===== src/rtl/switch_reverse_bank.sv =====
// Multi-switch reverse manager: a debounced active-low key steps a selection
// pointer on short presses and toggles the selected reverse flag on long presses.
module switch_reverse_bank #(
  parameter int NUM_SW       = 8,
  parameter int SEL_W        = $clog2(NUM_SW),
  parameter int TICK_CYCLES  = 50_000_000,
  parameter int HOLD_SECONDS = 2,
  parameter int DEB_CYCLES   = 500_000
) (
  input  logic              clk,
  input  logic              reset,
  input  logic              KeySwi,
  input  logic              EditMode,
  output logic [NUM_SW-1:0] SwiReverse,
  output logic [SEL_W-1:0]  SwiSel,
  output logic              LongHeld,
  output logic              ToggleStb
);

  localparam logic [1:0] S_IDLE  = 2'd0;
  localparam logic [1:0] S_PRESS = 2'd1;
  localparam logic [1:0] S_LONG  = 2'd2;

  localparam logic [31:0]      DEB_LAST  = 32'(DEB_CYCLES - 1);
  localparam logic [31:0]      TICK_LAST = 32'(TICK_CYCLES - 1);
  localparam logic [2:0]       SEC_LAST  = 3'(HOLD_SECONDS - 1);
  localparam logic [2:0]       SEC_MAX   = 3'(HOLD_SECONDS);
  localparam logic [SEL_W-1:0] SEL_LAST  = SEL_W'(NUM_SW - 1);

  logic              r_sync1;
  logic              r_ks;
  logic              r_kdb;
  logic              r_kdb_d;
  logic [31:0]       r_deb_cnt;
  logic [1:0]        r_state;
  logic [31:0]       r_tick;
  logic [2:0]        r_sec;
  logic [NUM_SW-1:0] r_rev;
  logic [SEL_W-1:0]  r_sel;
  logic              r_stb;

  logic              w_kfall;
  logic              w_krise;
  logic              w_tick_wrap;
  logic              w_reach_long;
  logic [NUM_SW-1:0] w_sel_mask;

  // Synchroniser and debouncer; everything idles at the released level.
  always_ff @(posedge clk or negedge reset) begin
    if (!reset) begin
      r_sync1   <= 1'b1;
      r_ks      <= 1'b1;
      r_kdb     <= 1'b1;
      r_kdb_d   <= 1'b1;
      r_deb_cnt <= '0;
    end else begin
      r_sync1 <= KeySwi;
      r_ks    <= r_sync1;
      r_kdb_d <= r_kdb;
      if (r_ks == r_kdb) begin
        r_deb_cnt <= '0;
      end else if (r_deb_cnt == DEB_LAST) begin
        r_kdb     <= r_ks;
        r_deb_cnt <= '0;
      end else begin
        r_deb_cnt <= r_deb_cnt + 32'd1;
      end
    end
  end

  assign w_kfall      = r_kdb_d & ~r_kdb;
  assign w_krise      = ~r_kdb_d & r_kdb;
  assign w_tick_wrap  = (r_tick == TICK_LAST);
  assign w_reach_long = w_tick_wrap && (r_sec == SEC_LAST);
  assign w_sel_mask   = {{(NUM_SW-1){1'b0}}, 1'b1} << r_sel;

  // Gesture FSM: EditMode dropping beats release, and release beats the long threshold.
  always_ff @(posedge clk or negedge reset) begin
    if (!reset) begin
      r_state <= S_IDLE;
      r_tick  <= '0;
      r_sec   <= '0;
      r_rev   <= '0;
      r_sel   <= '0;
      r_stb   <= 1'b0;
    end else begin
      r_stb <= 1'b0;
      case (r_state)
        S_IDLE: begin
          if (w_kfall && EditMode) begin
            r_state <= S_PRESS;
            r_tick  <= '0;
            r_sec   <= '0;
          end
        end
        S_PRESS: begin
          if (!EditMode) begin
            r_state <= S_IDLE;
            r_tick  <= '0;
            r_sec   <= '0;
          end else if (w_krise) begin
            r_sel   <= (r_sel == SEL_LAST) ? '0 : r_sel + SEL_W'(1);
            r_state <= S_IDLE;
            r_tick  <= '0;
            r_sec   <= '0;
          end else begin
            if (w_tick_wrap) begin
              r_tick <= '0;
              r_sec  <= (r_sec == SEC_MAX) ? SEC_MAX : r_sec + 3'd1;
            end else begin
              r_tick <= r_tick + 32'd1;
            end
            if (w_reach_long) begin
              r_state <= S_LONG;
            end
          end
        end
        S_LONG: begin
          if (!EditMode) begin
            r_state <= S_IDLE;
            r_tick  <= '0;
            r_sec   <= '0;
          end else if (w_krise) begin
            r_rev   <= r_rev ^ w_sel_mask;
            r_stb   <= 1'b1;
            r_state <= S_IDLE;
            r_tick  <= '0;
            r_sec   <= '0;
          end
        end
        default: begin
          r_state <= S_IDLE;
          r_tick  <= '0;
          r_sec   <= '0;
        end
      endcase
    end
  end

  assign SwiReverse = r_rev;
  assign SwiSel     = r_sel;
  assign LongHeld   = (r_state == S_LONG);
  assign ToggleStb  = r_stb;

endmodule


===== config.mk =====
export PLATFORM = ihp-sg13g2
export DESIGN_NAME = switch_reverse_bank
export DESIGN_NICKNAME = d
export VERILOG_FILES = /design/src/rtl/switch_reverse_bank.sv
export SDC_FILE = /design/constraint.sdc
export NUM_CORES = 1
export LEC_CHECK = 0
export BUFFER_PORTS_ARGS = -buffer_cell sg13g2_buf_2
export CAP_MARGIN = 10
export CORE_UTILIZATION = 35
export DETAILED_ROUTE_END_ITERATION = 7
export SYNTH_ARGS = -nofsm -noshare
export SYNTH_HDL_FRONTEND = slang
export SYNTH_SLANG_ARGS = --single-unit

===== constraint.sdc =====
create_clock -name clk -period 1.85 [get_ports clk]
set_clock_uncertainty 0.2 [all_clocks]
set_input_delay 0.37 -clock clk [delete_from_list [all_inputs] [get_ports clk]]
set_output_delay 0.37 -clock clk [all_outputs]
set_load 0.1 [all_outputs]

==> impl_results.md, run 1 <==
* CTS max path bufs at 2
* Worst Hold Launch: r_sync1
* Worst setup path class: reg2reg
* Worst R2R Path Depth at 7
* Synth top area share at a little over half
* Core Rows at 38
* Port Buf Inserts at 16
* Top fanout value on the critical path at 7
* Critical path arrival at 1700 ps
* Max-fanout violation count at 1
* Compound-Gate Fraction of Synth Area at 3.69%
* Main combinational cell family by area after synthesis: simple AND/OR/NAND/NOR gates
* Initial Util at 36.2%
* Post-route DRC violation count at 0
* Seq/Total Area, Yosys at 54.3%
* Num CTS Buffers at 17
* Critical R2R Launch: r_tick[24]
* Dpl cells at ~460
* Max-cap viol count at 0
* Syn avg cell area at 17.6 µm²
* Fin. max-slew vios at 0
* Nets at 485
* Yosys warns at 1
* R2R setup slack at 130 ps
* CTS tree: built
* Drt initial violations at ~160
* Max H-tree Level at 4
* WHS at between 20 and 25 ps
* Post-synthesis simple-gate area fraction at between 20% and 30%
* CTS sink cnt at 85
* Final Hold Vio Count at 0
* Global-route wire length before repair at 18500 µm
* Area grow syn2layout at 13.6%
* DP HPWL at approximately 8000 µm
* Worst-skew pair later-pin latency at 300 ps
* Core area at approximately 21000 µm²
* Total Routing Usage GR at 4.70%
* Area leader, netlist: dfrbpq_1
* Post-Syn Area at around 7700 µm²
* DIE AREA at 33500 µm²
* WP data required at 1830 ps
* Worst Hold Class: reg2reg
* Status: finished, violations left
* Fillers at 1287
* Setup TNS at 0 ps
* Hold path endpoint: r_ks
* Slew HR at 89.2%
* Mapped Cells at 436
* Synth top area cells: dfrbpq_1, xor2_1, nor2_1, xnor2_1, nand3_1
* Final wirelength at 11100 µm
* N_taps at 0
* I/O pins at 17
* Initial antenna violation count at 0
* Critical path startpoint category: register
* Finished Layout Cells at 490
* FF+latch count, synth at 85
* Setup Buffers After CTS at 0
* Placer Congestion at 0.448
* Pleak at around 0.82 µW
* Tcrit/Tclk final at 92.9%
* WHS Path Cells at 0
* DR vias at between 3000 and 4000
* Worst setup path start: r_tick[24]
* Die width at 183 µm
* WL/cell at 22.6 µm
* Clock period minus worst slack at 1720 ps
* RSZ-0062 raised after global routing: no
* Multiplexer share of the synthesized area at 0.473%
* Failing checks: fanout limit
* PD cells at a little over 500 nW/µm²
* Worst reg2reg path endpoint: r_tick[22]
* Post-DRT Antenna Nets at 0
* XOR/XNOR share of the synthesized area at 12.5%
* Die H at between 150 and 200 µm
* Total inserted antenna cells at 0
* Finish-stage setup viols at 0
* Worst Setup End Kind: register
* Vias in the first global route at between 3000 and 4000
* Net Count, Synth at 440
* DRT Pass-1 Iters at 4
* Worst Max-Slew Pin Slew at 270 ps
* Layout cell share with drive strength beyond 1 at about a tenth
* FMAX at between 0.5 and 0.6 GHz
* Total gr overflow at 0
* Worst-path clk slew at ~30 ps
* Total design power at 4430 µW
* CTS root buffer: buf_8
* Worst VDD drop at 0.00341 V
* Largest net degree at the start of global routing at 17
* Via density at around 6
* Post-synth cell types at 31
==> what timing repair did <==
item                                   CTS  global route
endpoints found under the hold margin    1             0
hold buffers                             1             0
resized for setup                        0             0
setup endpoints to repair                0             0
==> power by group <==
part | switching [µW] | internal, µW
Sequential | 4.33 | 2480
Combinational | 34.4 | 13.0
Clock | 584 | 1310
==> per-layer routing <==
layer | track usage [%] | vias to the layer above | wire (µm)
Metal3 | 7.42 | 41 | 4960
Metal4 | 0.107 | 0 | 192
Metal5 | 0 | - | 0
Metal2 | 11.7 | 1334 | 5920
Metal1 | - | 1645 | -
==> how the worst max path moves through the flow <==
stage / to / depth (start not counted) / slack (ps)
floorplan: r_deb_cnt[31] / 7 / 300
CTS: r_tick[19] / 7 / 130
finish: r_tick[22] / 7 / 130
global placement: r_tick[10] / 8 / 160
global route: r_deb_cnt[31] / 6 / 10
detailed placement: r_tick[10] / 8 / 90
==> stage by stage <==
step	utilization (%)	area, µm²	worst slack [ps]
6_report	41.1	8710	131
5_1_grt	41.1	8710	12.7
4_1_cts	41.1	8710	135
3_5_place_dp	37.2	7880	88.1
3_3_place_gp	37.2	7880	156
2_1_floorplan	-	7670	298
==> sequential cells by signal (all words and copies together) (netlist names) <==
signal      count
SwiReverse      8
ToggleStb       1
r_sec           3
SwiSel          3
r_ks            1
r_deb_cnt      32
r_tick         32
r_kdb_d         1
r_state         2
r_kdb           1
r_sync1         1
==> cells in the mapped netlist, drive strengths merged <==
| cell | n |
|---|---|
| a21o | 4 |
| a21oi | 11 |
| and2 | 12 |
| and3 | 3 |
| and4 | 7 |
| buf | 25 |
| dfrbpq | 85 |
| inv | 12 |
| mux2 | 2 |
| nand2 | 33 |
| nand2b | 2 |
| nand3 | 31 |
| nand3b | 1 |
| nand4 | 22 |
| nor2 | 66 |
| nor2b | 10 |
| nor3 | 12 |
| nor4 | 14 |
| o21ai | 14 |
| or2 | 1 |
| or3 | 1 |
| or4 | 2 |
| xnor2 | 28 |
| xor2 | 38 |
==> cell families (layout without fill, tap and decap cells) <==
logic type | count (synthesis) | after routing
muxes | 2 | 2
buffers and inverters | 37 | 91
and+or+nand+nor | 217 | 217
xor gates and xnor gates | 66 | 66
DFF | 85 | 85
AOI/OAI and AO/OA | 29 | 29
==> cell usage in the layout, fill, tap and decap left out <==
cell type / n
buf_2: 22
xor2_1: 38
nand3b_1: 1
nand2_1: 33
nor3_1: 11
xnor2_1: 28
inv_1: 23
and2_1: 12
o21ai_1: 14
nor2b_1: 9
nor2_2: 1
and3_1: 2
or3_1: 1
nor3_2: 1
or4_1: 2
nor2_1: 65
nor2b_2: 1
or2_1: 1
and4_1: 7
nor4_1: 12
dlygate4sd3_1: 1
mux2_1: 2
buf_1: 27
buf_16: 16
and3_2: 1
nand3_1: 31
a21oi_1: 10
dfrbpq_1: 85
nor4_2: 2
buf_8: 2
nand4_1: 22
a21oi_2: 1
nand2b_1: 2
a21o_1: 4
==> final cells by class <==
| cell class | instances | area (µm²) | share of cell area (%) |
|---|---|---|---|
| sequential | 85 | 4160 | 47.8 |
| clock buffer | 17 | 749 | 8.60 |
| multi-input combinational | 314 | 3240 | 37.1 |
| clock inverter | 11 | 59.9 | 0.687 |
| inverter | 12 | 65.3 | 0.750 |
| timing repair buffer | 51 | 435 | 5.00 |
==> critical path: stages (launching register included) <==
cell and delay (ps):
dfrbpq_1 230, nor4_1 200, nand4_1 210, nor4_2 260, nand2_1 170, nand2_1 170
buf_8 120, nor2_1 40
Power figures use the tool's default switching activity.
==> run 2, diff against run 1 <==
CORE_UTILIZATION = 61   (was 35)
PLACE_DENSITY = 0.82   (was default)
==> run 2 against run 1 <==
Hold slack lost 21 ps. Critical endpoint is now r_deb_cnt[21]. Flip-flop and latch count unchanged. Critical path depth unchanged. Cell area down 4.1%. Routed wire length is 3.2% lower. Largest cell class unchanged. The flow still finishes with violations (fanout limit). Largest power group unchanged. Clock-buffer cell count stayed put. Sequential share of layout area is 2.1 points higher. Clock power down 40%. Non-clock buffer count up 3.
==> impl_results.md, run 2 (synthesized netlist as in run 1, its figures left out) <==
* Status: finished, violations left
* Failing checks: fanout limit
* Crit-path slowest cell: dfrbpq_1
* Fillers at 555
* CP peak stage delay at 210 ps
* Commonest non-fill, non-tap cell in the layout: dfrbpq_1
* Core area at 12300 µm²
* Setup TNS at 0 ps
* Most used cell, CP: nand4_1
* Most frequent cells in the layout: dfrbpq_1, nor2_1, xor2_1
* FF/Latch Area at 4160 µm²
* Clock period minus worst slack at 1720 ps
* Worst Max-Slew Pin Slew at 288 ps
* Final Hold Vio Count at 0
* Worst-skew pair later-pin latency at 340 ps
* Placer Congestion at 0.452
* Vias in the first global route at a little over 3000
* Max H-tree Level at 4
* WP data required at 1870 ps
* Top fanout value on the critical path at 8
* I/O pins at 17
* Utilization after layout at 68.1%
* Final wirelength at around 11000 µm
* Global-route wire length before repair at 18400 µm
* Critical path arrival at 1740 ps
* FMAX at around 0.58 GHz
* CTS sink cnt at 85
* Worst VDD drop at slightly below 0.009 V
* DRT Pass-1 Iters at 4
* R2R setup slack at 130 ps
* CTS tree: built
* Fin. max-slew vios at 0
* Max-cap viol count at 0
* RSZ-0062 raised after global routing: no
* Initial antenna violation count at 0
* Largest net degree at the start of global routing at 17
* Slew HR at around nine tenths
* GRT Max-Usage Layer: Metal2
* WL/cell at ~22 µm
* Worst setup path class: reg2reg
* DR vias at 3047
* Num CTS Buffers at 17
* Total gr overflow at 0
* Via density at around 6
* Critical path startpoint category: register
* Metal2 Resource Use GR at 19.1%
* Worst path buffer plus inverter count at 1
* Nets at ~490
* CTS max path bufs at 2
* Pleak at around 0.29 µW
* Post-DRT Antenna Nets at 0
* Worst-path clk slew at 30 ps
* Grt Metal4 use at 0%
* Die H at around 150 µm
* Critical path cell sequence: and4_1 > nand4_1 > buf_1 > nor2_2 > nand4_1 > xor2_1 > nor2_1
* Finish-stage setup viols at 0
* N_taps at 0
* Max-fanout violation count at 1
* PD cells at 439 nW/µm²
* DP HPWL at 8050 µm
* CTS root buffer: buf_4
* Drt initial violations at 200
* Initial Util at 62.5%
* Worst Hold Class: reg2reg
* CTS resizes at 0
* Crit path max-delay family: simple AND/OR/NAND/NOR gates
* Total Routing Usage GR at under 10%
* Post-route DRC violation count at 0
* Die width at between 100 and 150 µm
* Area used by multi-input combinational logic at 3240 µm²
* Worst Setup End Kind: register
* Port Buf Inserts at 16
* Total inserted antenna cells at 0
* Area grow syn2layout at 8.90%
* DIE AREA at 21600 µm²
* Layout cell share with drive strength beyond 1 at roughly 8.5%
* Core Rows at 29
* Metal3 Use GR at 10.9%
* Tcrit/Tclk final at a little over 90%
[run 2: cell count changes in the layout (fill, tap and decap cells not counted), sizes merged]
cell  before  now
buf       67   70
[run 2: power breakdown]
group	total [µW]	internal, µW	switching [µW]
logic	48.1	13.3	34.8
registers	2480	2480	3.90
clock network	1140	670	466
total	3670	3160	504
[run 2: timing repair]
action / 4_1_cts / 5_1_grt
setup endpoints to repair: 0 / 1
hold buffers: 1 / 0
setup buffers: 0 / 2
hold endpoints to repair: 1 / 0
[run 2: final timing paths]
path                            depth (start not counted)    startpoint       endpoint
min in group asynchronous                               2         reset  r_deb_cnt[17]
worst max register to register                          7  r_deb_cnt[2]  r_deb_cnt[21]
worst min register to register                          0       r_sync1           r_ks
max in group asynchronous                               3         reset   r_deb_cnt[3]
worst min-delay path                                    0       r_sync1           r_ks
worst max-delay path                                    7  r_deb_cnt[2]  r_deb_cnt[21]
[run 2: metal layers]
layer	routed length, µm	vias to the layer above
Metal4	275	2
Metal3	4480	67
Metal2	5950	1331
Metal1	-	1647
Metal5	9	-
[run 2: layout make-up]
| class | instances | share of cell area (%) |
|---|---|---|
| clock buffers | 17 | 4.69 |
| clock inverters | 11 | 0.717 |
| inverters | 12 | 0.782 |
| multi-input cells | 314 | 38.7 |
| flip-flops and latches | 85 | 49.9 |
| repair buffers | 54 | 5.19 |
[run 2: worst reg2reg max path, stage delays in order, from the launching register on]
cell and delay, ps:
dfrbpq_1 210, and4_1 210, nand4_1 210, buf_1 190
nor2_2 200, nand4_1 200, xor2_1 130, nor2_1 60
[run 2: through the flow]
stage	total power, µW	cell area [µm²]	setup WS [ps]	hold slack, ps	std cells
floorplan	2520	7670	298	-16.4	436
global placement	2560	7870	140	-13.6	462
detailed placement	2560	7870	96.2	-6.23	462
CTS	3690	8340	127	6.18	491
global route	3780	8350	3.59	5.28	493
finish	3670	8350	126	3.16	493
==> run 3, diff against run 2 <==
CORE_UTILIZATION = 50   (was 61)
PLACE_DENSITY = 0.69   (was 0.82)
==> run 3 against run 2 <==
Hold slack improved by 23 ps. Die area increased by 17%. The flow still finishes with violations (fanout limit). Clock-buffer cell count unchanged.
==> impl_results.md, run 3 (synthesized netlist as in run 1, its figures left out) <==
* WP data required at ~1900 ps
* Layout cell share with drive strength beyond 1 at 9.31%
* Critical R2R Launch: r_deb_cnt[0]
* PD cells at roughly 440 nW/µm²
* Tcrit/Tclk final at 91.1%
* Net Switching at 507 µW
* Crit path max-delay family: simple AND/OR/NAND/NOR gates
* DIE AREA at 25200 µm²
* Worst path buffer plus inverter count at 1
* Worst setup path class: reg2reg
* Post-route DRC violation count at 0
* GRT Max-Usage Layer: Metal2
* Max-fanout violation count at 1
* Via density at 6.15
* Worst-path clk slew at 30 ps
* Final wirelength at 10900 µm
* Worst Hold Class: in2reg
* Worst R2R Path Depth at 7
* Grt Metal4 use at 0%
* Total inserted antenna cells at 0
* DP HPWL at 8070 µm
* Core Rows at 32
* RSZ-0062 raised after global routing: no
* N_taps at 0
* Setup TNS at 0 ps
* Worst Max-Slew Pin Slew at between 300 and 400 ps
* Core area at 14900 µm²
* Num CTS Buffers at 17
* Worst VDD drop at ~0.0046 V
* Fin. max-slew vios at 0
* Hold path endpoint: r_state[1]
* Critical path arrival at about 1700 ps
* Worst Setup End Kind: register
* Failing checks: fanout limit
* Sequential share of power at roughly two thirds
* CTS root buffer: buf_4
* DRT Pass-1 Iters at 4
* WL/cell at 22.0 µm
* Placer Congestion at between 0.4 and 0.5
* I/O pins at 17
* Logic pwr share at 1.3%
* Final Hold Vio Count at 0
* Critical path startpoint category: register
* Worst reg2reg path endpoint: r_deb_cnt[21]
* Drt initial violations at roughly 150
* Max H-tree Level at 4
* Pleak at 0.447 µW
* Crit-path slowest cell: dfrbpq_1
* Post-DRT Antenna Nets at 0
* Largest net degree at the start of global routing at 17
* Initial Util at 51.4%
* Utilization after layout at 56.3%
* CTS tree: built
* Vias in the first global route at 3219
* Area grow syn2layout at 9.65%
* Sw Share at 13.8%
* CTS max path bufs at 2
* CP peak stage delay at 220 ps
* Clock period minus worst slack at 1690 ps
* Most used cell, CP: nand4_1
* Slew HR at 86.9%
* WHS Path Cells at 3
* FMAX at 0.593 GHz
* Setup Buffers After CTS at 0
* Worst-skew pair later-pin latency at roughly 330 ps
* Global-route wire length before repair at 19000 µm
* Initial antenna violation count at 0
* Max-cap viol count at 0
* Most frequent cells in the layout: dfrbpq_1, nor2_1, xor2_1
* Status: finished, violations left
* Port Buf Inserts at 16
* Die width at 159 µm
* Int Pwr at 3160 µW
* Nets at 489
* Metal3 Use GR at 10.2%
* Total gr overflow at 0
* DR vias at a little over 3000
* Die H at 159 µm
* Fillers at 796
* Metal2 Resource Use GR at 15.3%
* Commonest non-fill, non-tap cell in the layout: dfrbpq_1
* Worst Hold Launch: EditMode
* Finish-stage setup viols at 0
* R2R setup slack at 160 ps
* Total Routing Usage GR at between 6 and 7%
* CTS sink cnt at 85
* Clk pwr share at between 30% and 40%
* Top fanout value on the critical path at 8
* Critical path cell sequence: and4_1 > nand4_1 > buf_1 > nor2_2 > nand4_1 > xor2_1 > nor2_1
-- run 3: what timing repair did --
| action | CTS | global route |
|---|---|---|
| gates resized for setup | 0 | 1 |
| endpoints found under the setup margin | 0 | 1 |
| hold buffers | 2 | 0 |
| hold endpoints to repair | 2 | 0 |
-- run 3: how the worst max path moves through the flow --
stage,start,end,slack (ps),depth (start not counted)
global placement,EditMode,r_tick[31],160,9
finish,r_deb_cnt[0],r_deb_cnt[21],160,7
floorplan,r_deb_cnt[1],r_deb_cnt[31],300,7
detailed placement,EditMode,r_tick[31],120,9
CTS,r_deb_cnt[0],r_deb_cnt[26],150,7
global route,r_deb_cnt[0],r_deb_cnt[21],2,7
-- run 3: power groups by stage --
stage	Clock (µW)	Sequential, µW	Combinational (µW)
floorplan	0	2510	11.4
global placement	0	2510	46.4
detailed placement	0	2510	47.9
CTS	1170	2480	50.7
global route	1230	2480	56.3
finish	1140	2480	49.3
-- run 3: stage by stage --
stage               setup WS, ps  hold WS (ps)  instance area (µm²)  power (µW)  cells
floorplan                    298         -16.4                 7670        2520    436
global placement             159         -15.5                 7920        2560    464
detailed placement           116         -14.1                 7920        2560    464
CTS                          150          15.3                 8400        3700    494
global route                2.06          6.91                 8410        3770    494
finish                       165          26.0                 8410        3670    494
-- run 3: area by class of cell --
type / instances / area, µm² / share of cell area (%)
repair buffers: 55 / 484 / 5.76
inverters: 12 / 65.3 / 0.777
flip-flops and latches: 85 / 4160 / 49.5
clock buffers: 17 / 392 / 4.66
multi-input cells: 314 / 3240 / 38.6
clock inverters: 11 / 59.9 / 0.712
-- run 3: metal layers --
| metal | share of wire, % | routed length [µm] |
|---|---|---|
| Metal2 | 52 | 5690 |
| Metal3 | 46 | 5030 |
| Metal5 | 0 | 0 |
| Metal4 | 1.2 | 135 |
-- run 3: worst reg2reg max path: stages (launching register included) --
cell	delay [ps]
dfrbpq_1	220
and4_1	190
nand4_1	210
buf_1	200
nor2_2	190
nand4_1	170
xor2_1	130
nor2_1	60
